This run uses the ASAP7 PDK with modified .lib files. The gates' delay, capacitance and power values were changed, so the results differ from those of the original ASAP7. The other PDK files (.lef, .gds, wire RC) are unchanged.

--- src/rtl/event_sched.sv ---
// Event scheduler for a set of PHOLD cores: seeds an external min-queue,
// moves new events from cores into the queue, dispatches the queue head to
// idle cores within a lookahead window, and tracks global virtual time.
module event_sched #(
    parameter int NUM_CORES = 4,
    parameter int TIME_W    = 13,
    parameter int LP_W      = 3,
    parameter int WINDOW    = 16,
    parameter int END_TIME  = 8000
) (
    input  logic                              clk,
    input  logic                              rst_n,
    input  logic                              start,
    output logic                              q_enq,
    output logic                              q_deq,
    output logic [TIME_W+LP_W-1:0]            q_wdata,
    input  logic [TIME_W+LP_W-1:0]            q_rdata,
    input  logic [4:0]                        q_count,
    input  logic                              q_full,
    input  logic [NUM_CORES-1:0]              core_req,
    input  logic [NUM_CORES*(TIME_W+LP_W)-1:0] core_evt,
    output logic [NUM_CORES-1:0]              core_ack,
    input  logic [NUM_CORES-1:0]              core_ready,
    output logic [NUM_CORES-1:0]              core_dispatch,
    output logic [TIME_W+LP_W-1:0]            disp_data,
    output logic [TIME_W-1:0]                 gvt,
    output logic                              done
);

    localparam int EW = TIME_W + LP_W;
    localparam int PW = $clog2(NUM_CORES);
    localparam logic [TIME_W:0] END_T = (TIME_W+1)'(END_TIME);

    typedef enum logic [1:0] {
        S_IDLE,
        S_INIT,
        S_RUN,
        S_DONE
    } state_t;

    state_t              state;
    state_t              state_nxt;
    logic [LP_W-1:0]     init_k;
    logic [PW-1:0]       enq_ptr;
    logic [PW-1:0]       disp_ptr;
    logic [NUM_CORES-1:0] busy;
    logic [TIME_W-1:0]   ltime [NUM_CORES];

    logic                enq_found;
    logic [PW-1:0]       enq_win;
    logic                disp_found;
    logic [PW-1:0]       disp_win;
    logic [TIME_W-1:0]   head_time;
    logic                in_window;
    logic                enq_go;
    logic                deq_go;
    logic                gvt_has;
    logic [TIME_W-1:0]   gvt_cand;
    logic                gvt_over;
    logic                starved;

    assign head_time = q_rdata[EW-1:LP_W];
    // Window sum carries one extra bit so it never wraps below the head time
    assign in_window = {1'b0, head_time} <= ({1'b0, gvt} + (TIME_W+1)'(WINDOW));
    assign enq_go    = enq_found && !q_full;
    assign deq_go    = !enq_go && (q_count != '0) && disp_found && in_window;
    assign gvt_over  = {1'b0, gvt} > END_T;
    assign starved   = (busy == '0) && (q_count == '0) && (core_req == '0);

    // Round-robin search starting at each pointer; index arithmetic wraps at NUM_CORES
    always_comb begin
        enq_found  = 1'b0;
        enq_win    = '0;
        disp_found = 1'b0;
        disp_win   = '0;
        for (int unsigned i = 0; i < NUM_CORES; i++) begin
            if (!enq_found && core_req[enq_ptr + PW'(i)]) begin
                enq_found = 1'b1;
                enq_win   = enq_ptr + PW'(i);
            end
            if (!disp_found && core_ready[disp_ptr + PW'(i)]) begin
                disp_found = 1'b1;
                disp_win   = disp_ptr + PW'(i);
            end
        end
    end

    // Minimum over busy-core local times and the queue head
    always_comb begin
        gvt_has  = 1'b0;
        gvt_cand = '1;
        if (q_count != '0) begin
            gvt_has  = 1'b1;
            gvt_cand = head_time;
        end
        for (int unsigned i = 0; i < NUM_CORES; i++) begin
            if (busy[i] && (!gvt_has || ltime[i] < gvt_cand)) begin
                gvt_has  = 1'b1;
                gvt_cand = ltime[i];
            end
        end
    end

    // Next-state and strobe outputs
    always_comb begin
        state_nxt     = state;
        q_enq         = 1'b0;
        q_deq         = 1'b0;
        q_wdata       = '0;
        core_ack      = '0;
        core_dispatch = '0;
        disp_data     = '0;
        done          = 1'b0;
        unique case (state)
            S_IDLE: begin
                if (start) state_nxt = S_INIT;
            end
            S_INIT: begin
                q_enq   = 1'b1;
                q_wdata = {{TIME_W{1'b0}}, init_k};
                if (init_k == '1) state_nxt = S_RUN;
            end
            S_RUN: begin
                if (enq_go) begin
                    q_enq             = 1'b1;
                    q_wdata           = core_evt[int'(enq_win)*EW +: EW];
                    core_ack[enq_win] = 1'b1;
                end else if (deq_go) begin
                    q_deq                   = 1'b1;
                    core_dispatch[disp_win] = 1'b1;
                    disp_data               = q_rdata;
                end
                if (gvt_over || starved) state_nxt = S_DONE;
            end
            S_DONE: begin
                done      = 1'b1;
                state_nxt = S_IDLE;
            end
            default: state_nxt = S_IDLE;
        endcase
    end

    // State register
    always_ff @(posedge clk or negedge rst_n) begin
        if (!rst_n) state <= S_IDLE;
        else        state <= state_nxt;
    end

    // Seed counter for the initial queue fill
    always_ff @(posedge clk or negedge rst_n) begin
        if (!rst_n)                init_k <= '0;
        else if (state == S_INIT)  init_k <= init_k + LP_W'(1);
        else if (state == S_IDLE)  init_k <= '0;
    end

    // Pointers, per-core busy/local time and gvt
    always_ff @(posedge clk or negedge rst_n) begin
        if (!rst_n) begin
            gvt      <= '0;
            enq_ptr  <= '0;
            disp_ptr <= '0;
            busy     <= '0;
            for (int unsigned i = 0; i < NUM_CORES; i++) ltime[i] <= '0;
        end else if (state == S_IDLE && start) begin
            gvt      <= '0;
            enq_ptr  <= '0;
            disp_ptr <= '0;
            busy     <= '0;
            for (int unsigned i = 0; i < NUM_CORES; i++) ltime[i] <= '0;
        end else if (state == S_RUN) begin
            if (enq_go) begin
                busy[enq_win] <= 1'b0;
                enq_ptr       <= enq_win + PW'(1);
            end else if (deq_go) begin
                busy[disp_win]  <= 1'b1;
                ltime[disp_win] <= head_time;
                disp_ptr        <= disp_win + PW'(1);
            end
            if (gvt_has && gvt_cand >= gvt) gvt <= gvt_cand;
        end
    end

endmodule
--- config.mk ---
export PLATFORM = asap7
export DESIGN_NAME = event_sched
export DESIGN_NICKNAME = d
export VERILOG_FILES = /design/src/rtl/event_sched.sv
export SDC_FILE = /design/constraint.sdc
export NUM_CORES = 1
export LEC_CHECK = 0
export ABC_AREA = 1
export BC_NLDM_LIB_FILES = /design/modified/asap7sc7p5t_AO_RVT_FF_nldm_211120.lib /design/modified/asap7sc7p5t_INVBUF_RVT_FF_nldm_220122.lib /design/modified/asap7sc7p5t_OA_RVT_FF_nldm_211120.lib /design/modified/asap7sc7p5t_SIMPLE_RVT_FF_nldm_211120.lib /design/modified/asap7sc7p5t_SEQ_RVT_FF_nldm_220123.lib
export BUFFER_PORTS_ARGS = -buffer_cell BUFx2_ASAP7_75t_R
export CAP_MARGIN = 20
export CORE_MARGIN = 1.2
export CORE_UTILIZATION = 64
export CORNER = BC
export DETAILED_ROUTE_END_ITERATION = 10
export PLACE_DENSITY_LB_ADDON = 0.12
export SKIP_LAST_GASP = 1
export SLEW_MARGIN = 20
export SYNTH_ARGS = -nofsm -noshare
export SYNTH_HDL_FRONTEND = slang
export SYNTH_SLANG_ARGS = --single-unit
--- constraint.sdc ---
# times in ps, capacitances in fF
create_clock -name clk -period 1885 [get_ports clk]
set_input_delay 282.75 -clock clk [delete_from_list [all_inputs] [get_ports clk]]
set_output_delay 282.75 -clock clk [all_outputs]
set_load 2 [all_outputs]
--- asap7_excerpts/config.mk ---
# From asap7/config.mk (excerpt)
# A value set with ?= is a default, which the design's own settings replace.
export DONT_USE_CELLS          = *x1p*_ASAP7* *xp*_ASAP7*
export DONT_USE_CELLS          += SDF* ICG*
export PLACE_DENSITY ?= 0.60
export MIN_ROUTING_LAYER       ?= M2
export MIN_CLK_ROUTING_LAYER   ?= M4
export MAX_ROUTING_LAYER       ?= M7
--- asap7_excerpts/tech.lef ---
# From asap7/lef/asap7_tech_1x_201209.lef (excerpt)
LAYER M2
  TYPE ROUTING ;
  DIRECTION HORIZONTAL ;
  WIDTH 0.018 ;
  PITCH 0.045 0.036 ;
END M2
LAYER M3
  TYPE ROUTING ;
  DIRECTION VERTICAL ;
  PITCH 0.036 ;
  WIDTH 0.018 ;
END M3
LAYER M4
  TYPE ROUTING ;
  DIRECTION HORIZONTAL ;
  PITCH 0.048 ;
  WIDTH 0.024 ;
END M4
LAYER M5
  TYPE ROUTING ;
  DIRECTION VERTICAL ;
  PITCH 0.048 ;
  WIDTH 0.024 ;
END M5
LAYER M6
  TYPE ROUTING ;
  DIRECTION HORIZONTAL ;
  PITCH 0.064 ;
  WIDTH 0.032 ;
END M6
LAYER M7
  TYPE ROUTING ;
  DIRECTION VERTICAL ;
  PITCH 0.064 ;
  WIDTH 0.032 ;
  TYPE ROUTING ;
  DIRECTION VERTICAL ;
END M7
# From asap7/lef/asap7sc7p5t_28_R_1x_220121a.lef (excerpt)
SITE asap7sc7p5t
  CLASS CORE ;
  SIZE 0.054 BY 0.270 ;
END asap7sc7p5t
--- asap7_excerpts/setRC.tcl ---
# From asap7/setRC.tcl (excerpt)
# kohm/um and fF/um, for estimates until the routed wires are extracted.
set_layer_rc -layer M2 -resistance 4.62311E-02 -capacitance 1.84542E-01
set_layer_rc -layer M3 -resistance 3.63251E-02 -capacitance 1.53955E-01
set_layer_rc -layer M4 -resistance 2.03083E-02 -capacitance 1.89434E-01
set_layer_rc -layer M5 -resistance 1.93005E-02 -capacitance 1.71593E-01
set_layer_rc -layer M6 -resistance 1.18619E-02 -capacitance 1.76146E-01
set_layer_rc -layer M7 -resistance 1.25311E-02 -capacitance 1.47030E-01
set_wire_rc -signal -resistance 3.23151E-02 -capacitance 1.73323E-01
set_wire_rc -clock -resistance 5.13971E-02 -capacitance 1.44549E-01
--- asap7_excerpts/modified/cells.lib ---
/* Modified .lib (not the original ASAP7 values) */
/* An excerpt, not the whole library; the values are the modified ones that the flow read. Cells:
   for some kinds of gate, the type with the most instances after synthesis of the first run. It
   also covers part of the worst setup path after synthesis of the first run. Delay tables are given
   for some arcs of that path, cut to the rows and columns near its slews and loads. Further tables
   are examples, with their first few index points only. All files have the units and conditions of
   the first. Other cells, attributes and tables are omitted. */
/* /design/modified/asap7sc7p5t_AO_RVT_FF_nldm_211120.lib (modified) */
library (asap7sc7p5t_AO_RVT_FF_nldm_211120) {
  delay_model : table_lookup;
  capacitive_load_unit (1,ff);
  leakage_power_unit : "1pW";
  time_unit : "1ps";
  voltage_unit : "1V";
  nom_voltage : 0.77;
  lu_table_template (delay_template_7x7_x1) {
    variable_1 : input_net_transition;
    variable_2 : total_output_net_capacitance;
  }
  cell (AOI21x1_ASAP7_75t_R) {
    area : 0.11664;
    pin (Y) {
      direction : output;
      function : "(!A1 * !B) + (!A2 * !B)";
      timing () {
        related_pin : "A2";
        timing_sense : negative_unate;
        timing_type : combinational;
        cell_fall (delay_template_7x7_x1) {
          index_1 ("5, 10, 20, 40");
          index_2 ("1.44, 2.88, 5.76, 11.52, 23.04");
          values ( \
            "6.85942, 9.51241, 14.7686, 25.2183, 46.0899", \
            "7.74642, 10.422, 15.6778, 26.1244, 46.9938", \
            "9.14268, 12.1102, 17.5332, 27.9915, 48.8796", \
            "11.1759, 14.6262, 20.7683, 31.5137, 52.6172" \
          );
        }
      }
    }
    pin (A1) {
      direction : input;
      capacitance : 1.35137;
    }
    pin (A2) {
      direction : input;
      capacitance : 1.18785;
    }
    pin (B) {
      direction : input;
      capacitance : 1.35337;
    }
  }
  cell (AOI22x1_ASAP7_75t_R) {
    area : 0.1458;
    leakage_power () {
      value : 71.1677;
    }
    pin (Y) {
      direction : output;
      function : "(!A1 * !B1) + (!A1 * !B2) + (!A2 * !B1) + (!A2 * !B2)";
    }
    pin (A1) {
      direction : input;
      capacitance : 1.30681;
    }
    pin (A2) {
      direction : input;
      capacitance : 1.45511;
    }
    pin (B1) {
      direction : input;
      capacitance : 1.20248;
    }
    pin (B2) {
      direction : input;
      capacitance : 1.36093;
    }
  }
}
/* /design/modified/asap7sc7p5t_INVBUF_RVT_FF_nldm_220122.lib (modified) */
library (asap7sc7p5t_INVBUF_RVT_FF_nldm_211120) {
  lu_table_template (delay_template_7x7_x1) {
    variable_1 : input_net_transition;
    variable_2 : total_output_net_capacitance;
  }
  power_lut_template (power_template_7x7_x1) {
    variable_1 : input_transition_time;
    variable_2 : total_output_net_capacitance;
  }
  cell (BUFx2_ASAP7_75t_R) {
    area : 0.0729;
    leakage_power () {
      value : 78.2807;
    }
    pin (Y) {
      direction : output;
      function : "A";
    }
    pin (A) {
      direction : input;
      capacitance : 0.473174;
    }
  }
  cell (BUFx3_ASAP7_75t_R) {
    area : 0.08748;
    pin (Y) {
      direction : output;
      function : "A";
      timing () {
        related_pin : "A";
        timing_sense : positive_unate;
        timing_type : combinational;
        cell_fall (delay_template_7x7_x1) {
          index_1 ("10, 20, 40");
          index_2 ("5.76, 11.52");
          values ( \
            "26.6223, 33.6777", \
            "31.1581, 38.2323", \
            "38.262, 45.4755" \
          );
        }
      }
    }
    pin (A) {
      direction : input;
      capacitance : 0.568681;
    }
  }
  cell (BUFx6f_ASAP7_75t_R) {
    area : 0.1458;
    pin (Y) {
      direction : output;
      function : "A";
      timing () {
        related_pin : "A";
        timing_sense : positive_unate;
        timing_type : combinational;
        cell_fall (delay_template_7x7_x1) {
          index_1 ("10, 20, 40");
          index_2 ("2.88, 5.76, 11.52");
          values ( \
            "19.6467, 22.0266, 26.0852", \
            "24.1677, 26.5845, 30.5687", \
            "30.6564, 33.2073, 37.3762" \
          );
        }
      }
    }
    pin (A) {
      direction : input;
      capacitance : 1.09319;
    }
  }
  cell (INVx1_ASAP7_75t_R) {
    area : 0.04374;
    leakage_power () {
      value : 35.2255;
    }
    pin (Y) {
      direction : output;
      function : "!A";
      timing () {
        related_pin : "A";
        timing_sense : negative_unate;
        timing_type : combinational;
        cell_fall (delay_template_7x7_x1) {
          index_1 ("10, 20, 40");
          index_2 ("0.72, 1.44");
          values ( \
            "5.91043, 7.93671", \
            "7.4414, 10.1602", \
            "9.35102, 13.0167" \
          );
        }
      }
      internal_power () {
        related_pin : "A";
        rise_power (power_template_7x7_x1) {
          index_1 ("5, 10, 20");
          index_2 ("0.72, 1.44, 2.88");
          values ( \
            "0.140503, 0.144705, 0.148153", \
            "0.13528, 0.137809, 0.140369", \
            "0.137104, 0.138092, 0.138917" \
          );
        }
      }
    }
    pin (A) {
      direction : input;
      capacitance : 0.533298;
    }
  }
}
/* /design/modified/asap7sc7p5t_OA_RVT_FF_nldm_211120.lib (modified) */
library (asap7sc7p5t_OA_RVT_FF_nldm_211120) {
  lu_table_template (delay_template_7x7_x1) {
    variable_1 : input_net_transition;
    variable_2 : total_output_net_capacitance;
  }
  cell (OA21x2_ASAP7_75t_R) {
    area : 0.10206;
    leakage_power () {
      value : 72.2197;
    }
    pin (Y) {
      direction : output;
      function : "(A1 * B) + (A2 * B)";
      timing () {
        related_pin : "A1";
        timing_sense : positive_unate;
        timing_type : combinational;
        cell_rise (delay_template_7x7_x1) {
          index_1 ("5, 10, 20");
          index_2 ("1.44, 2.88, 5.76");
          values ( \
            "23.1967, 26.95, 33.3788", \
            "25.3643, 29.1183, 35.5422", \
            "29.52, 33.2354, 39.6462" \
          );
        }
      }
    }
    pin (A1) {
      direction : input;
      capacitance : 0.457584;
    }
    pin (A2) {
      direction : input;
      capacitance : 0.479883;
    }
    pin (B) {
      direction : input;
      capacitance : 0.470878;
    }
  }
}
/* /design/modified/asap7sc7p5t_SIMPLE_RVT_FF_nldm_211120.lib (modified) */
library (asap7sc7p5t_SIMPLE_RVT_FF_nldm_250407) {
  lu_table_template (delay_template_7x7) {
    variable_1 : input_net_transition;
    variable_2 : total_output_net_capacitance;
  }
  power_lut_template (power_template_7x7) {
    variable_1 : input_transition_time;
    variable_2 : total_output_net_capacitance;
  }
  cell (AND2x2_ASAP7_75t_R) {
    area : 0.08748;
    cell_leakage_power : 56.6615;
    leakage_power () {
      value : 56.6615;
    }
    pin (Y) {
      direction : output;
      function : "(A * B)";
      timing () {
        related_pin : "A";
        timing_sense : positive_unate;
        timing_type : combinational;
        cell_rise (delay_template_7x7) {
          index_1 ("5, 10, 20");
          index_2 ("1.44, 2.88");
          values ( \
            "13.7802, 16.1398", \
            "14.7, 17.0573", \
            "16.3415, 18.7114" \
          );
        }
      }
    }
    pin (A) {
      direction : input;
      capacitance : 0.565527;
    }
    pin (B) {
      direction : input;
      capacitance : 0.577011;
    }
  }
  cell (MAJx2_ASAP7_75t_R) {
    area : 0.13122;
    cell_leakage_power : 91.3443;
    leakage_power () {
      value : 91.3443;
    }
    pin (Y) {
      direction : output;
      function : "(A * B) + (A * C) + (B * C)";
      timing () {
        related_pin : "A";
        timing_sense : positive_unate;
        timing_type : combinational;
        cell_rise (delay_template_7x7) {
          index_1 ("5, 10, 20");
          index_2 ("1.44, 2.88, 5.76");
          values ( \
            "19.0902, 22.0437, 27.0963", \
            "20.7494, 23.6983, 28.7386", \
            "24.0314, 26.9716, 32.0001" \
          );
        }
      }
    }
    pin (A) {
      direction : input;
      capacitance : 0.561076;
    }
    pin (B) {
      direction : input;
      capacitance : 1.06309;
    }
    pin (C) {
      direction : input;
      capacitance : 0.915501;
    }
  }
  cell (NAND2x1_ASAP7_75t_R) {
    area : 0.08748;
    cell_leakage_power : 48.195;
    leakage_power () {
      value : 48.195;
    }
    pin (Y) {
      direction : output;
      function : "(!A) + (!B)";
      timing () {
        related_pin : "A";
        timing_sense : negative_unate;
        timing_type : combinational;
        cell_rise (delay_template_7x7) {
          index_1 ("5, 10, 20");
          index_2 ("0.72, 1.44, 2.88");
          values ( \
            "9.07328, 11.4159, 15.9697", \
            "10.991, 13.3476, 17.9324", \
            "14.3843, 17.1884, 21.9539" \
          );
        }
      }
    }
    pin (A) {
      direction : input;
      capacitance : 0.884764;
    }
    pin (B) {
      direction : input;
      capacitance : 0.886051;
    }
  }
  cell (NOR2x1_ASAP7_75t_R) {
    area : 0.08748;
    cell_leakage_power : 32.5698;
    leakage_power () {
      value : 32.5698;
    }
    pin (Y) {
      direction : output;
      function : "(!A * !B)";
      timing () {
        related_pin : "B";
        timing_sense : negative_unate;
        timing_type : combinational;
        cell_fall (delay_template_7x7) {
          index_1 ("5, 10, 20, 40");
          index_2 ("0.72, 1.44, 2.88");
          values ( \
            "5.70694, 7.5121, 10.9504", \
            "7.0228, 8.9816, 12.4534", \
            "8.72219, 11.3122, 15.4542", \
            "11.005, 14.3717, 19.8073" \
          );
        }
      }
      internal_power () {
        related_pin : "B";
        rise_power (power_template_7x7) {
          index_1 ("5, 10");
          index_2 ("0.72, 1.44");
          values ( \
            "0.466222, 0.476996", \
            "0.454242, 0.463178" \
          );
        }
      }
    }
    pin (A) {
      direction : input;
      capacitance : 0.795291;
    }
    pin (B) {
      direction : input;
      capacitance : 0.806059;
    }
  }
  cell (NOR2x2_ASAP7_75t_R) {
    area : 0.1458;
    pin (Y) {
      direction : output;
      function : "(!A * !B)";
      timing () {
        related_pin : "B";
        timing_sense : negative_unate;
        timing_type : combinational;
        cell_rise (delay_template_7x7) {
          index_1 ("40, 80, 160");
          index_2 ("1.44, 2.88, 5.76");
          values ( \
            "11.5259, 15.0943, 20.9286", \
            "14.6124, 19.3099, 26.9463", \
            "18.7795, 24.8797, 34.7859" \
          );
        }
      }
    }
    pin (A) {
      direction : input;
      capacitance : 1.53907;
    }
    pin (B) {
      direction : input;
      capacitance : 1.6254;
    }
  }
  cell (OR4x1_ASAP7_75t_R) {
    area : 0.10206;
    cell_leakage_power : 36.8767;
    leakage_power () {
      value : 36.8767;
    }
    pin (Y) {
      direction : output;
      function : "(A) + (B) + (C) + (D)";
      timing () {
        related_pin : "A";
        timing_sense : positive_unate;
        timing_type : combinational;
        cell_rise (delay_template_7x7) {
          index_1 ("5, 10");
          index_2 ("0.72, 1.44");
          values ( \
            "8.86081, 10.6903", \
            "10.1269, 11.9586" \
          );
        }
      }
    }
    pin (A) {
      direction : input;
      capacitance : 0.584668;
    }
    pin (B) {
      direction : input;
      capacitance : 0.546144;
    }
    pin (C) {
      direction : input;
      capacitance : 0.544977;
    }
    pin (D) {
      direction : input;
      capacitance : 0.561094;
    }
  }
  cell (TIEHIx1_ASAP7_75t_R) {
    area : 0.04374;
    cell_leakage_power : 0.570798;
    leakage_power () {
      value : 0.570798;
    }
    pin (H) {
      direction : output;
      function : "1";
    }
  }
  cell (XOR2x2_ASAP7_75t_R) {
    area : 0.16038;
    cell_leakage_power : 104.095;
    leakage_power () {
      value : 104.095;
    }
    pin (Y) {
      direction : output;
      function : "(A * !B) + (!A * B)";
      timing () {
        related_pin : "A";
        timing_sense : non_unate;
        timing_type : combinational;
        cell_rise (delay_template_7x7) {
          index_1 ("5, 10, 20");
          index_2 ("1.44, 2.88, 5.76");
          values ( \
            "26.9915, 30.0124, 35.1547", \
            "28.7061, 31.7317, 36.873", \
            "31.6879, 34.7161, 39.8606" \
          );
        }
      }
    }
    pin (A) {
      direction : input;
      capacitance : 0.736911;
    }
    pin (B) {
      direction : input;
      capacitance : 0.800488;
    }
  }
}
/* /design/modified/asap7sc7p5t_SEQ_RVT_FF_nldm_220123.lib (modified) */
library (asap7sc7p5t_SEQ_RVT_FF_nldm_220123) {
  lu_table_template (delay_template_7x7) {
    variable_1 : input_net_transition;
    variable_2 : total_output_net_capacitance;
  }
  power_lut_template (passive_power_template_7x1) {
    variable_1 : input_transition_time;
  }
  cell (DFFASRHQNx1_ASAP7_75t_R) {
    area : 0.37908;
    leakage_power () {
      value : 181.137;
    }
    pin (QN) {
      direction : output;
      function : "IQN";
      timing () {
        related_pin : "CLK";
        timing_sense : non_unate;
        timing_type : rising_edge;
        cell_rise (delay_template_7x7) {
          index_1 ("5, 10, 20");
          index_2 ("0.72, 1.44, 2.88");
          values ( \
            "32.8801, 36.0235, 41.2118", \
            "34.2285, 37.3809, 42.5717", \
            "36.6385, 39.7912, 44.9816" \
          );
        }
      }
    }
    pin (CLK) {
      direction : input;
      capacitance : 0.518247;
      internal_power () {
        when : "(!D * !RESETN * !SETN * !QN)";
        rise_power (passive_power_template_7x1) {
          index_1 ("5, 10");
          values ( \
            "0.32781, 0.323067" \
          );
        }
      }
    }
    pin (D) {
      direction : input;
      capacitance : 0.642132;
    }
    pin (RESETN) {
      direction : input;
      capacitance : 0.826996;
    }
    pin (SETN) {
      direction : input;
      capacitance : 1.19939;
    }
    ff (IQN,IQNN) {
      clear : "!SETN";
      clocked_on : "CLK";
      next_state : "!D";
      preset : "!RESETN";
    }
  }
}
Results with the modified .lib:
# ---- Yosys cells after proc, flatten, opt, wreduce, memory -nomap -nowiden
# Cells that the tools add are included.
# W data, S select, Z words.
dict set report totals {
  in_bits 97
  word_cells 197
  regBits 78
  out_inout_bits 56
}
dict set report classes {
  n_eq_ne 8
  n_lt_le_gt_ge 21
  shifts 1
  n_mux 89
  n_reduce_logical 54
  addsub 10
  bitwise 4
}
# cell count
set ops {}
lappend ops {{$mux W52} 4}
lappend ops {{$mux W13} 9}
lappend ops {{$mux W16} 4}
lappend ops {{$shiftx A64 B7 Y16} 1}
lappend ops {{$bwmux W52} 1}
lappend ops {{$lt A13 B13 Y1} 4}
lappend ops {{$mux W2} 18}
lappend ops {{$mux W4} 9}
lappend ops {{$pmux W16 S2} 1}
lappend ops {{$lt A2 B3 Y1 const B} 10}
lappend ops {{$mux W1} 28}
lappend ops {{$demux W13 S2} 1}
lappend ops {{$logic_and A1 B1 Y1} 21}
lappend ops {{$bmux W1 S2} 8}
lappend ops {{$add A13 B5 Y14 const B} 1}
lappend ops {{$le A13 B14 Y1} 1}
lappend ops {{$ge A13 B13 Y1} 1}
lappend ops {{$gt A13 B13 Y1 const B} 1}
lappend ops {{$logic_not A1 Y1} 12}
lappend ops {{$reduce_bool A2 Y1} 5}
lappend ops {{$add A2 B1 Y2 const B} 4}
lappend ops {{$add A2 B2 Y2 const B} 4}
lappend ops {{$logic_not A4 Y1} 2}
lappend ops {{$pmux W2 S4} 1}
lappend ops {{23 further kinds} 36}

# ---- Logic depth before layout (Yosys ltp)
# Gate-level depths: netlist of the first run.
dict set report logic_depth {
  word_depth 23
  mapped_depth 59
  depth_no_buf 55
}

# ---- Worst setup path after synthesis of the first run
# Ideal clock, no wire load.
dict set report synth_path {
  kind {input-to-reg}
  start {in q_count[4]}
  end {reg gvt[8]}
  path_slack_ps 787.7
  t_required_ps 1871.4
  setup_time_ps 13.6
  arrival_ps 1083.7
  path_buffers 6
  path_stages 56
  path_cell_list {NOR3x2 > BUFx6f > AOI21x1 > NOR2x1 > NOR2x1 > NOR2x1 > NAND2x1 > NOR3x1 > NAND2x1 > AOI21x1 > NOR2x2 > BUFx6f > NOR2x2 > NOR2x1 > NOR2x1 > NOR2x1 > NOR2x1 > NAND2x1 > [... 20 more ...] > NOR3x1 > NAND2x1 > AOI21x1 > NOR2x2 > BUFx6f > NOR2x1 > NOR2x1 > NOR2x1 > NOR2x1 > NOR2x1 > NAND2x1 > NOR2x1 > NAND2x1 > AOI21x1 > BUFx3 > NOR2x1 > INVx1 > AOI21x1}
}
dict set report synth_between {
  elab_chain_cells 22
  word_cells_on_any_way 34
  classes_between {order compare: 5; mux: 13; reduce/logical: 16}
}
# element line_no
set synth_rtl {}
lappend synth_rtl {{from (decl)} 18} ;# input logic [4:0] q_count,
lappend synth_rtl {{$reduce_bool A5 Y1 *} 92} ;# if (q_count != '0) begin
lappend synth_rtl {{$mux W13 / $mux W1 (equally long branches)} 92}
lappend synth_rtl {{$lt A13 B13 Y1 / $logic_not A1 Y1 (equally long branches)} 97} ;# if (busy[i] && (!gvt_has || ltime[i] < gvt_cand)) begin
lappend synth_rtl {{$logic_or A1 B1 Y1} 97}
lappend synth_rtl {{$logic_and A1 B1 Y1} 97}
lappend synth_rtl {{$mux W13 / $mux W1 (equally long branches)} 97}
lappend synth_rtl {{$lt A13 B13 Y1 / $logic_not A1 Y1 (equally long branches)} 97}
lappend synth_rtl {{$logic_or A1 B1 Y1} 97}
lappend synth_rtl {{[... 6 more ...]} -}
lappend synth_rtl {{$lt A13 B13 Y1 / $logic_not A1 Y1 (equally long branches)} 97}
lappend synth_rtl {{$logic_or A1 B1 Y1} 97}
lappend synth_rtl {{$logic_and A1 B1 Y1} 97}
lappend synth_rtl {{$mux W13} 97}
lappend synth_rtl {{$ge A13 B13 Y1} 179} ;# if (gvt_has && gvt_cand >= gvt) gvt <= gvt_cand;
lappend synth_rtl {{$logic_and A1 B1 Y1} 179}
lappend synth_rtl {{$reduce_bool A2 Y1 (no line)} -}
lappend synth_rtl {{$reduce_and A2 Y1 (no line)} -}
lappend synth_rtl {{to (signal assigned)} 179}
lappend synth_rtl {{to (decl)} 26} ;# output logic [TIME_W-1:0] gvt,
# Every way passes the cells marked *; elsewhere a longest branch is shown, timed or not. The select of a mux whose other input is x is not followed.
# A chain may end at the register's enable or synchronous reset.

# ---- Worst setup path after layout of the first run
dict set report layout_path {
  start {in q_count[4]}
  end {reg gvt[11]}
}
# Same word-level chain as after synthesis.

# ---- Cells and area after synthesis of the first run, for the excerpt's cell types
# lib_cell count total_area_um2
set synth_cells_by_type {}
lappend synth_cells_by_type {NOR2x1 324 28.344}
lappend synth_cells_by_type {INVx1 272 11.897}
lappend synth_cells_by_type {DFFASRHQNx1 78 29.568}
lappend synth_cells_by_type {AOI22x1 70 10.206}
lappend synth_cells_by_type {AOI21x1 64 7.465}
lappend synth_cells_by_type {NAND2x1 40 3.499}
lappend synth_cells_by_type {BUFx2 31 2.260}
lappend synth_cells_by_type {AND2x2 26 2.274}
lappend synth_cells_by_type {OA21x2 24 2.449}
lappend synth_cells_by_type {XOR2x2 16 2.566}
lappend synth_cells_by_type {NOR2x2 8 1.166}
lappend synth_cells_by_type {BUFx6f 7 1.021}
lappend synth_cells_by_type {BUFx3 5 0.437}
lappend synth_cells_by_type {OR4x1 4 0.408}
lappend synth_cells_by_type {MAJx2 1 0.131}
lappend synth_cells_by_type {TIEHIx1 1 0.044}
lappend synth_cells_by_type {{other types (20)} 246 35.240}
lappend synth_cells_by_type {total 1217 138.977}

# ---- Worst setup path after synthesis of the first run, arc by arc
# Ideal clock, no wire load.
dict set report synth_path_start {
  kind {input-to-reg}
  port_arrival_ps 282.8
}
# lib_cell pins edges input_transition_ps output_load_fF cell_delay_ps
set synth_arcs {}
lappend synth_arcs {NOR3x2 {C -> Y} {rise -> fall} 0.0 9.41 17.8}
lappend synth_arcs {BUFx6f {A -> Y} {fall -> fall} 31.9 10.33 33.8}
lappend synth_arcs {AOI21x1 {A2 -> Y} {fall -> rise} 19.0 3.18 15.7}
lappend synth_arcs {NOR2x1 {B -> Y} {rise -> fall} 22.6 0.80 9.3}
lappend synth_arcs {NOR2x1 {A -> Y} {fall -> rise} 11.7 0.81 8.5}
lappend synth_arcs {NOR2x1 {B -> Y} {rise -> fall} 11.6 0.86 7.7}
lappend synth_arcs {NAND2x1 {A -> Y} {fall -> rise} 9.7 2.40 16.3}
lappend synth_arcs {NOR3x1 {A -> Y} {rise -> fall} 23.0 0.89 10.9}
lappend synth_arcs {NAND2x1 {B -> Y} {fall -> rise} 14.4 1.19 12.1}
lappend synth_arcs {AOI21x1 {A2 -> Y} {rise -> fall} 14.5 10.55 25.2}
lappend synth_arcs {NOR2x2 {B -> Y} {fall -> rise} 46.4 3.27 16.6}
lappend synth_arcs {BUFx6f {A -> Y} {rise -> rise} 21.7 9.92 28.6}
lappend synth_arcs {{[... 32 more ...]} - - - - -}
lappend synth_arcs {NOR2x1 {A -> Y} {fall -> rise} 14.6 2.26 13.1}
lappend synth_arcs {NOR2x1 {B -> Y} {rise -> fall} 17.1 0.80 8.5}
lappend synth_arcs {NOR2x1 {B -> Y} {fall -> rise} 11.8 0.81 7.8}
lappend synth_arcs {NOR2x1 {B -> Y} {rise -> fall} 9.8 0.89 7.4}
lappend synth_arcs {NAND2x1 {B -> Y} {fall -> rise} 9.2 1.57 11.7}
lappend synth_arcs {NOR2x1 {B -> Y} {rise -> fall} 18.0 0.86 8.8}
lappend synth_arcs {NAND2x1 {A -> Y} {fall -> rise} 10.3 1.19 12.6}
lappend synth_arcs {AOI21x1 {A2 -> Y} {rise -> fall} 15.1 3.04 11.6}
lappend synth_arcs {BUFx3 {A -> Y} {fall -> fall} 17.3 8.70 33.6}
lappend synth_arcs {NOR2x1 {B -> Y} {fall -> rise} 25.9 0.53 8.9}
lappend synth_arcs {INVx1 {A -> Y} {rise -> fall} 11.6 1.19 7.6}
lappend synth_arcs {AOI21x1 {A2 -> Y} {fall -> rise} 8.9 0.64 7.6}
dict set report synth_capture {
  arrival_ps 1083.7
  t_required_ps 1871.4
  path_slack_ps 787.7
}

Results with the modified .lib:
==> flow_summary.toml, run 1 <==
[status]
status = "finished clean"

[floorplan]
chipWidth_um = 17.1
die_h_um = 17.1
die_area_um2 = 294
io_pins = 153
initial_core_util_pct = 64.9
core-area_um2 = 214
num_rows = 54

[detailed_routing]
drtIter0Drc = 195
vias = 10600
wl_m2_um = 1130
drc = 0
viasPerCell = 6.94
detail-route-antenna-nets = 0
wire_per_inst_um = 2.03
dr_wl_m3_um = 1530
finalWirelength_um = 3100
wl_m4_um = 397
dr.pass1.iters = 4

[worst_setup_path]
cp_slowest_cell = "BUFx12"
cp-start-kind = "primary input"
cpPeakStageDelay_ps = 46
critPathRequiredTime_ps = 1943
critPathMaxFanout = 22
cpMostUsedCell = "NOR2x1"
cp.arrival_ps = 1365
crit_path_end_kind = "flip-flop"
critPathKind = "primary input to flip-flop"

[timing]
clock_skew_ps = 4.18
rsz0062_at_grt = "no"
maxSlewViolCount = 0
setup_violations = 0
finalSetupTns_ps = 0
fmax_mhz = 766
slew_headroom_pct = 33.4
tightest_slew_ps = 213
fin_crit_ps = 1306
finalHoldViolCount = 0
period_share_pct = 69.3

[min_path]
min_path_type = "flip-flop to flip-flop"

[power]
p_switching_uw = 248
p_comb_share_pct = 74.6
swShare_pct = 58.7
clkPwrFrac_pct = 8.2
p_seq_share_pct = 17.2
p_int_uw = 174
irDropWorstVdd_uv = 1190
pwr_density_cell_mw_per_mm2 = 2720
leakage_uw = 0.0610

[logic_synthesis]
yosys-top-cells-area = "DFFASRHQNx1 (21%), NOR2x1 (20%), NOR3x1 (17%)"
synth_top_cell_area_share_pct = 21.3
synthCells = 1217
ys_warn_count = 1
yosysTopAreaCell = "DFFASRHQNx1"
seq_area_frac_synth_pct = 21.3
yosysUniqueCellTypes = 36
syn-cell-area_um2 = 139
syn_area_per_cell_um2 = 0.114
yosys_register_bits = 78

[clock_network]
numClockSinks = 78
cts.path.max_buffers = 2
clk_latency_ps = 72
cts-buffers-inserted = 9
cts_tree = "done"
cts_resized = 0
cts_setup_buffers = 0
cts_htree_levels = 3
clockRootBuffer = "BUFx4"
clk_pin_slew_ps = 28
cts.hold.buffers_added = 0

[placed_design]
place_congestion = 0.614
place_area_um2 = 153
io_buffer_count = 152
dp_hpwl_um = 2610

[global_route]
grt_use_total_pct = 12.7
grt_pass1_wl_um = 4910
grt_pass1_vias = 9706
grt_overflow_total = 0
grt_max_degree = 59

[finish]
drive_above_1_share_pct = 18.0
nets = 1513
multi_input_area_um2 = 93.2
num-fill-cells = 1204
regArea_um2 = 29.6
syn_to_final_growth_pct = 11.6
diodes = 0
fin_area_um2 = 155

[run]
maxCapViolations = 0
-- cell type report --
| type | instances | area share [%] |
|---|---|---|
| Tie cell | 78 | 2.20 |
| Clock buffer | 9 | 0.592 |
| Multi-Input combinational cell | 818 | 60.1 |
| Inverter | 273 | 7.71 |
| Tap cell | 108 | 2.03 |
| Timing Repair Buffer | 158 | 7.85 |
| Clock inverter | 6 | 0.414 |
| Sequential cell | 78 | 19.1 |
-- Yosys cell counts (all sizes together) --
library cell and instances:
OA21 24, OAI22 4, NOR3 144, OA211 4, NOR2 332, DFFASRHQN 78, XNOR2 1, NAND2 40
AO22 34, AO21 23, INV 273, MAJ 1, OA22 2, OAI21 5, AOI211 3, XOR2 16
OR2 1, AOI22 70, AOI221 3, OR4 4, AO221 3, BUF 47, AND3 11, OR3 1
AND5 1, OR5 1, AOI21 64, TIEHI 1, AND2 26
-- cell usage in the layout, fill, tap and decap left out, drive strengths merged, types with 4 or more instances in the layout --
| cell | n |
|---|---|
| OA21 | 24 |
| NAND2 | 40 |
| AO22 | 34 |
| TIEHI | 78 |
| AOI21 | 64 |
| OAI21 | 5 |
| OR4 | 4 |
| AND2 | 26 |
| NOR2 | 332 |
| BUF | 167 |
| AOI22 | 70 |
| NOR3 | 144 |
| OA211 | 4 |
| AND3 | 11 |
| AO21 | 23 |
| DFFASRHQN | 78 |
| INV | 278 |
| OAI22 | 4 |
| XOR2 | 16 |
-- final timing paths --
kind | start | endpoint | slack (ps) | depth (start not counted)
max in group asynchronous | rst_n | ltime[50] | 1529 | 2
min in group asynchronous | rst_n | gvt[9] | 221 | 1
worst max-delay path | q_count[4] | gvt[11] | 579 | 58
worst min register to register | init_k[1] | init_k[1] | 42 | 1
worst min-delay path | init_k[1] | init_k[1] | 42 | 1
worst max register to register | ltime[49] | gvt[11] | 814 | 57
-- power groups by stage --
| stage | clock (uW) | combinational [uW] | sequential (uW) |
|---|---|---|---|
| after floorplan | 0 | 292 | 58.6 |
| after global placement | 0 | 307 | 73.4 |
| after detailed placement | 0 | 313 | 73.6 |
| after CTS | 34.9 | 314 | 72.3 |
| after global routing | 36.7 | 333 | 73.9 |
| final | 34.4 | 315 | 72.7 |
-- cell families (layout without fill, tap and decap cells) --
| kind of cell | count (synthesis) | count (layout) | share of synthesized area (%) |
|---|---|---|---|
| fa+ha+maj | 1 | 1 | 0.0944 |
| compound gates | 239 | 239 | 21.7 |
| flops | 78 | 78 | 21.3 |
| other cells | 1 | 78 | 0.0315 |
| simple gates | 561 | 561 | 43.4 |
| buf+inv | 320 | 446 | 11.6 |
| xor+xnor | 17 | 17 | 1.96 |
-- critical path, delay by kind of cell --
kind | cells | cell delay (ps)
AO/OA/AOI/OAI | 7 | 161
XOR/XNOR | 1 | 35
AND/OR/NAND/NOR | 40 | 618
buffers and inverters | 10 | 237
-- per-layer routing --
layer  track usage, %  vias to the layer above  share of wire, %
M1                  -                     4190                 -
M2               29.0                     5642                36
M3               26.4                      699                49
M4               4.77                       71                13
M5               1.53                        0               1.4
M6                  0                        0                 0
M7                  0                        -                 0
-- through the flow --
step	cells	hold WS, ps	total power [uW]	setup WS (ps)	utilization (%)
3_3_place_gp	1509	40.8	381	497	71.3
2_1_floorplan	1294	38.6	350	788	-
4_1_cts	1528	41.5	421	593	72.4
5_1_grt	1528	42.7	443	531	72.4
6_report	1528	41.6	422	579	72.4
3_5_place_dp	1513	41.2	387	519	71.7
-- registers in the layout (all words and copies together) (netlist names) --
register  cells
enq_ptr       2
busy          4
ltime        52
gvt          13
disp_ptr      2
init_k        3
state         2
No activity file was read; power rests on OpenSTA's default activity.
==> inputs of run 2 (changes only) <==
--- a/config.mk
+++ b/config.mk
@@ -5,12 +5,12 @@
 export SDC_FILE = /design/constraint.sdc
 export NUM_CORES = 1
 export LEC_CHECK = 0
-export ABC_AREA = 1
+export ABC_AREA = 0
 export BC_NLDM_LIB_FILES = /design/modified/asap7sc7p5t_AO_RVT_FF_nldm_211120.lib /design/modified/asap7sc7p5t_INVBUF_RVT_FF_nldm_220122.lib /design/modified/asap7sc7p5t_OA_RVT_FF_nldm_211120.lib /design/modified/asap7sc7p5t_SIMPLE_RVT_FF_nldm_211120.lib /design/modified/asap7sc7p5t_SEQ_RVT_FF_nldm_220123.lib
 export BUFFER_PORTS_ARGS = -buffer_cell BUFx2_ASAP7_75t_R
 export CAP_MARGIN = 20
 export CORE_MARGIN = 1.2
-export CORE_UTILIZATION = 64
+export CORE_UTILIZATION = 53
 export CORNER = BC
 export DETAILED_ROUTE_END_ITERATION = 10
 export PLACE_DENSITY_LB_ADDON = 0.12
==> constraint.sdc (replaced) <==
# times in ps, capacitances in fF
create_clock -name clk -period 1080 [get_ports clk]
set_input_delay 162 -clock clk [delete_from_list [all_inputs] [get_ports clk]]
set_output_delay 162 -clock clk [all_outputs]
set_load 2 [all_outputs]
Results with the modified .lib:
==> run 2 against run 1 <==
Global-route usage is 0.19 points lower; critical path depth is 27 lower; sequential share of layout area is 2.2 points higher; first-iteration DRC count is 75% higher; final cell count is 14% lower; synthesized area is 7.9% lower; die area is 9.6% higher; synthesized cell count is 12% lower; power is 77% higher; register-to-register slack worse by 680 ps; count of clock-buffer cells in the layout stayed put; critical path type unchanged.
==> flow_summary.toml, run 2 <==
[global_route]
grt_pass1_vias = 9682
grt_pass1_wl_um = 5190
grt_use_total_pct = 12.5
grt_max_degree = 65
grt_overflow_total = 0

[logic_synthesis]
synth_top_cell_area_share_pct = 23.1
synthCells = 1076
synth_ff_type = "DFFASRHQNx1"
synth.most_common_cell = "BUFx2"
ys_async_sr_fraction_pct = 100
yosysTopAreaCell = "DFFASRHQNx1"
synth_common_cells = "BUFx2 (130), AO21x1 (113), OA211x2 (104)"
seq_area_frac_synth_pct = 23.1
yosysUniqueCellTypes = 46
yosys_register_bits = 78
syn-cell-area_um2 = 128
ys_warn_count = 1
syn_area_per_cell_um2 = 0.119
yosys-top-cells-area = "DFFASRHQNx1 (23%), OA211x2 (9.5%), AO21x1 (7.7%)"

[clock_network]
cts_setup_buffers = 0
cts.path.max_buffers = 2
cts.hold.buffers_added = 0
numClockSinks = 78
cts_tree = "done"
clk_latency_ps = 77
clk_pin_slew_ps = 35
cts_htree_levels = 3
clockRootBuffer = "BUFx4"
cts-buffers-inserted = 9
cts_resized = 0

[detailed_routing]
wl_m4_um = 372
wl_m2_um = 1210
drtIter0Drc = 341
dr.pass1.iters = 4
dr_wl_m3_um = 1690
finalWirelength_um = 3400
drc = 0
viasPerCell = 8.27
detail-route-antenna-nets = 0
vias = 10900
wire_per_inst_um = 2.59

[finish]
diodes = 0
stdcell_count = 1312
nets = 1290
mostFrequentLayoutCells = "BUFx2 (151), AO21x1 (113), OA211x2 (104), INVx1 (95), AND2x2 (88)"
drive_above_1_share_pct = 43.4
largest_register_ffs = 52
syn_to_final_growth_pct = 8.72
top_regs = "ltime x52, gvt x13, busy x4"
top_register = "ltime"
final_common_cell = "BUFx2"

[timing]
fin_crit_ps = 1011
slew_headroom_pct = 29.1
period_share_pct = 93.6
maxSlewViolCount = 0
tightest_slew_ps = 227
finalSetupTns_ps = 0
rsz0062_at_grt = "no"
fmax_mhz = 989
finalHoldViolCount = 0
setup_violations = 0
clock_skew_ps = 7.99

[worst_setup_path]
cp-start-kind = "primary input"
cp_top_family = "compound AO/OA/AOI/OAI gates"
cp_num_buf_inv = 3
crit_path_end_kind = "flip-flop"
critPathKind = "primary input to flip-flop"
rrSetupSlack_ps = 139
critPathMaxFanout = 14
cpPeakStageDelay_ps = 52
cp_slowest_cell = "OA21x2"
cp.arrival_ps = 1073
critPathRequiredTime_ps = 1142

[floorplan]
die_h_um = 17.9
initial_core_util_pct = 53.7
chipWidth_um = 17.9
io_pins = 153
core-area_um2 = 239
die_area_um2 = 322
num_rows = 57

[placed_design]
io_buffer_count = 152
place_congestion = 0.614
dp_cells = 1296
dp_hpwl_um = 2610

[power]
irDropWorstVdd_uv = 2030
total_power_uw = 746
leakage_uw = 0.0574
pwr_density_cell_mw_per_mm2 = 5360

[min_path]
min_path_type = "flip-flop to flip-flop"

[run]
maxCapViolations = 0

[status]
status = "finished clean"
[run 2: cell types whose count changed in the layout (fill, tap and decap cells not counted), moves of 21 or more]
cell     delta
INVx1     -179
AO21x1     +90
AND2x2     +62
OR3x1      +45
AND3x1     +28
AOI22x1    -64
AOI21x1    -35
NOR3x1    -136
OA211x2   +100
AO22x1     -27
MAJx2      +21
OR2x2      +22
NOR2x1    -294
[run 2: logic make-up (layout without fill, tap and decap cells)]
| kind of cell | after synthesis | in the layout | share of synthesized area [%] |
|---|---|---|---|
| AO/OA/AOI/OAI | 390 | 390 | 36.5 |
| XOR/XNOR | 24 | 24 | 3.03 |
| adder cells (fa/ha/maj) | 22 | 22 | 2.25 |
| buffers and inverters | 240 | 285 | 12.1 |
| flip-flops | 78 | 78 | 23.1 |
| other | 1 | 78 | 0.0342 |
| AND/OR/NAND/NOR | 321 | 321 | 23.0 |
[run 2: final timing paths]
kind	startpoint	endpoint	depth (start not counted)
worst max-delay path	q_count[0]	gvt[0]	31
worst min register to register	gvt[2]	gvt[2]	2
max in group asynchronous	rst_n	gvt[9]	2
min in group asynchronous	rst_n	ltime[45]	1
worst max register to register	ltime[49]	gvt[0]	29
worst min-delay path	gvt[2]	gvt[2]	2
[run 2: cell type report]
cell class / count / area [um2]
fillers: 1394 / 99.3
multi-input cells: 757 / 82.9
flip-flops and latches: 78 / 29.6
repair buffers: 174 / 13.2
inverters: 95 / 4.16
tie cells: 78 / 3.41
well taps: 114 / 3.32
clock inverters: 7 / 1.68
clock buffers: 9 / 0.919
[run 2: worst register-to-register path: cells and delay by family, from the launching register on]
kind / cells / stage delay [ps]
simple gates: 5 / 127
buf+inv: 2 / 43
flops: 1 / 57
compound gates: 20 / 638
xor+xnor: 2 / 61
[run 2: per-stage QoR]
| stage | utilization, % | hold WS (ps) | cell area [um2] | setup WS [ps] |
|---|---|---|---|---|
| after floorplan | - | 44.3 | 131 | 64.7 |
| after global placement | 57.2 | 47.6 | 136 | 16.6 |
| after detailed placement | 57.3 | 48.1 | 137 | 7.78 |
| after CTS | 58.4 | 48.5 | 139 | 86.1 |
| after global routing | 58.4 | 50.5 | 139 | 47.6 |
| final | 58.4 | 49.2 | 139 | 68.7 |
[run 2: layer usage]
layer	global-route usage (%)	vias up	part of all wire, %
M1	-	3966	-
M3	25.7	819	50
M5	3.41	0	3.9
M4	2.88	143	11
M6	0	0	0
M7	0	-	0
M2	29.0	5928	36
[run 2: report_power, final]
group / switching (uW) / internal (uW) / total [uW]
logic: 287 / 255 / 542
registers: 33.0 / 94.1 / 127
clock network: 50.1 / 26.8 / 76.9
==> inputs of run 3 (changes only) <==
--- a/config.mk
+++ b/config.mk
@@ -7,13 +7,14 @@
 export LEC_CHECK = 0
 export ABC_AREA = 0
 export BC_NLDM_LIB_FILES = /design/modified/asap7sc7p5t_AO_RVT_FF_nldm_211120.lib /design/modified/asap7sc7p5t_INVBUF_RVT_FF_nldm_220122.lib /design/modified/asap7sc7p5t_OA_RVT_FF_nldm_211120.lib /design/modified/asap7sc7p5t_SIMPLE_RVT_FF_nldm_211120.lib /design/modified/asap7sc7p5t_SEQ_RVT_FF_nldm_220123.lib
-export BUFFER_PORTS_ARGS = -buffer_cell BUFx2_ASAP7_75t_R
+export BUFFER_PORTS_ARGS = -buffer_cell BUFx4_ASAP7_75t_R
 export CAP_MARGIN = 20
 export CORE_MARGIN = 1.2
 export CORE_UTILIZATION = 53
 export CORNER = BC
 export DETAILED_ROUTE_END_ITERATION = 10
 export PLACE_DENSITY_LB_ADDON = 0.12
+export REMOVE_ABC_BUFFERS = 1
 export SKIP_LAST_GASP = 1
 export SLEW_MARGIN = 20
 export SYNTH_ARGS = -nofsm -noshare
Results with the modified .lib:
==> run 3 against run 2 <==
Sequential power about the same; flip-flop and latch count unchanged; via count decreased by 1.7%; largest power group unchanged; register-to-register slack improved by 9 ps; final cell count decreased by 0.53%; first-iteration DRC count decreased by 18%; critical path depth increased by 1; core utilization increased by 1.7 points; clock skew decreased by 0.57 ps; power increased by 0.54%.
==> flow_summary.toml, run 3 (synthesis gave the netlist of run 2 again) <==
[global_route]
grt.busiest_layer = "M2"
use_m2_pct = 28.6
m4_usage_pct = 3.81
use_m3_pct = 24.2
grt_pass1_wl_um = 5080
grt_overflow_total = 0
grt_pass1_vias = 9448
grt_use_total_pct = 12.2
grt_max_degree = 65

[timing]
fmax_mhz = 991
period_share_pct = 93.4
clock_skew_ps = 7.42
tightest_slew_ps = 265
slew_headroom_pct = 17.2
setup_slack_ps = 71.4
hold_slack_ps = 49.8
fin_crit_ps = 1009
rsz0062_at_grt = "no"
maxSlewViolCount = 0
setup_violations = 0
finalHoldViolCount = 0

[detailed_routing]
dr.pass1.iters = 4
finalWirelength_um = 3330
vias = 10700
drc = 0
wire_per_inst_um = 2.55
drtIter0Drc = 280
viasPerCell = 8.18
detail-route-antenna-nets = 0

[floorplan]
initial_core_util_pct = 53.7
io_pins = 153
num_rows = 57
chipWidth_um = 17.9
die_area_um2 = 322
core-area_um2 = 239
die_h_um = 17.9

[status]
status = "finished clean"

[clock_network]
cts_htree_levels = 3
clockRootBuffer = "BUFx4"
cts.hold.buffers_added = 0
clk_pin_slew_ps = 32
cts_tree = "done"
cts.path.max_buffers = 2
cts_resized = 0
numClockSinks = 78
clk_latency_ps = 77
cts-buffers-inserted = 9
cts_setup_buffers = 0

[power]
leakage_uw = 0.0618
irDropWorstVdd_uv = 2130
pwr_density_cell_mw_per_mm2 = 5230
total_power_uw = 750

[worst_setup_path]
r2r_cells = 31
cp_slowest_cell = "OA211x2"
crit_path_end_kind = "flip-flop"
critPathMaxFanout = 13
critPathRequiredTime_ps = 1141
cp.arrival_ps = 1069
cpPeakStageDelay_ps = 47
critPathKind = "primary input to flip-flop"
cpMostUsedCell = "OA211x2"
cp-start-kind = "primary input"

[run]
maxCapViolations = 0

[finish]
largest_register_ffs = 52
syn_to_final_growth_pct = 11.9
regArea_um2 = 29.6
mostFrequentLayoutCells = "BUFx4 (161), AO21x1 (113), OA211x2 (104), INVx1 (95), AND2x2 (88)"
nets = 1283
num-fill-cells = 1375
fin_area_um2 = 143
top_register = "ltime"
drive_above_1_share_pct = 43.1
stdcell_count = 1305
final_common_cell = "BUFx4"
multi_input_area_um2 = 82.9
diodes = 0
top_regs = "ltime x52, gvt x13, busy x4"

[placed_design]
place_ws_ps = 4.41
place_area_um2 = 140
dp_cells = 1289
dp_hpwl_um = 2550
place_congestion = 0.619
io_buffer_count = 152

[min_path]
worstHoldPathCells = 2
min_path_type = "flip-flop to flip-flop"
[run 3: cell types whose count changed in the layout (fill, tap and decap cells not counted), sizes merged]
cell     before  now
BUF         183  176
CKINVDC       4    5
INV          98   97
[run 3: cell type report]
| cell class | instances | share of cell area [%] |
|---|---|---|
| Inverter | 95 | 2.90 |
| Clock inverter | 7 | 1.30 |
| Clock buffer | 9 | 0.641 |
| Sequential cell | 78 | 20.6 |
| Timing Repair Buffer | 167 | 11.9 |
| Multi-Input combinational cell | 757 | 57.9 |
| Tap cell | 114 | 2.32 |
| Tie cell | 78 | 2.38 |
[run 3: final timing paths]
kind | startpoint | slack [ps] | to
setup / recovery | q_count[1] | 71 | gvt[12]
hold / removal | init_k[2] | 50 | state[1]
setup reg to reg | ltime[49] | 148 | gvt[12]
hold reg to reg | init_k[2] | 50 | state[1]
max in group asynchronous | rst_n | 837 | gvt[12]
min in group asynchronous | rst_n | 102 | ltime[46]
[run 3: metrics by stage]
stage | util (%) | setup TNS, ps
finish | 60.1 | 0
global route | 60.1 | 0
CTS | 60.1 | 0
detailed placement | 58.9 | 0
global placement | 58.8 | 0
floorplan | - | -224
[run 3: power breakdown]
| group | internal (uW) | switching [uW] |
|---|---|---|
| clock | 26.7 | 49.9 |
| combinational | 264 | 282 |
| sequential | 94.2 | 32.9 |
[run 3: critical path: cells and delay by family]
family | cells | cell delay [ps]
AO/OA/AOI/OAI | 18 | 524
buffers and inverters | 4 | 128
XOR/XNOR | 1 | 33
AND/OR/NAND/NOR | 9 | 214
[run 3: per-layer routing]
layer / vias to the layer above / wire, um
M1: 3954 / -
M2: 5829 / 1190
M3: 751 / 1610
M4: 134 / 409
M5: 2 / 123
M6: 0 / 2
M7: - / 0
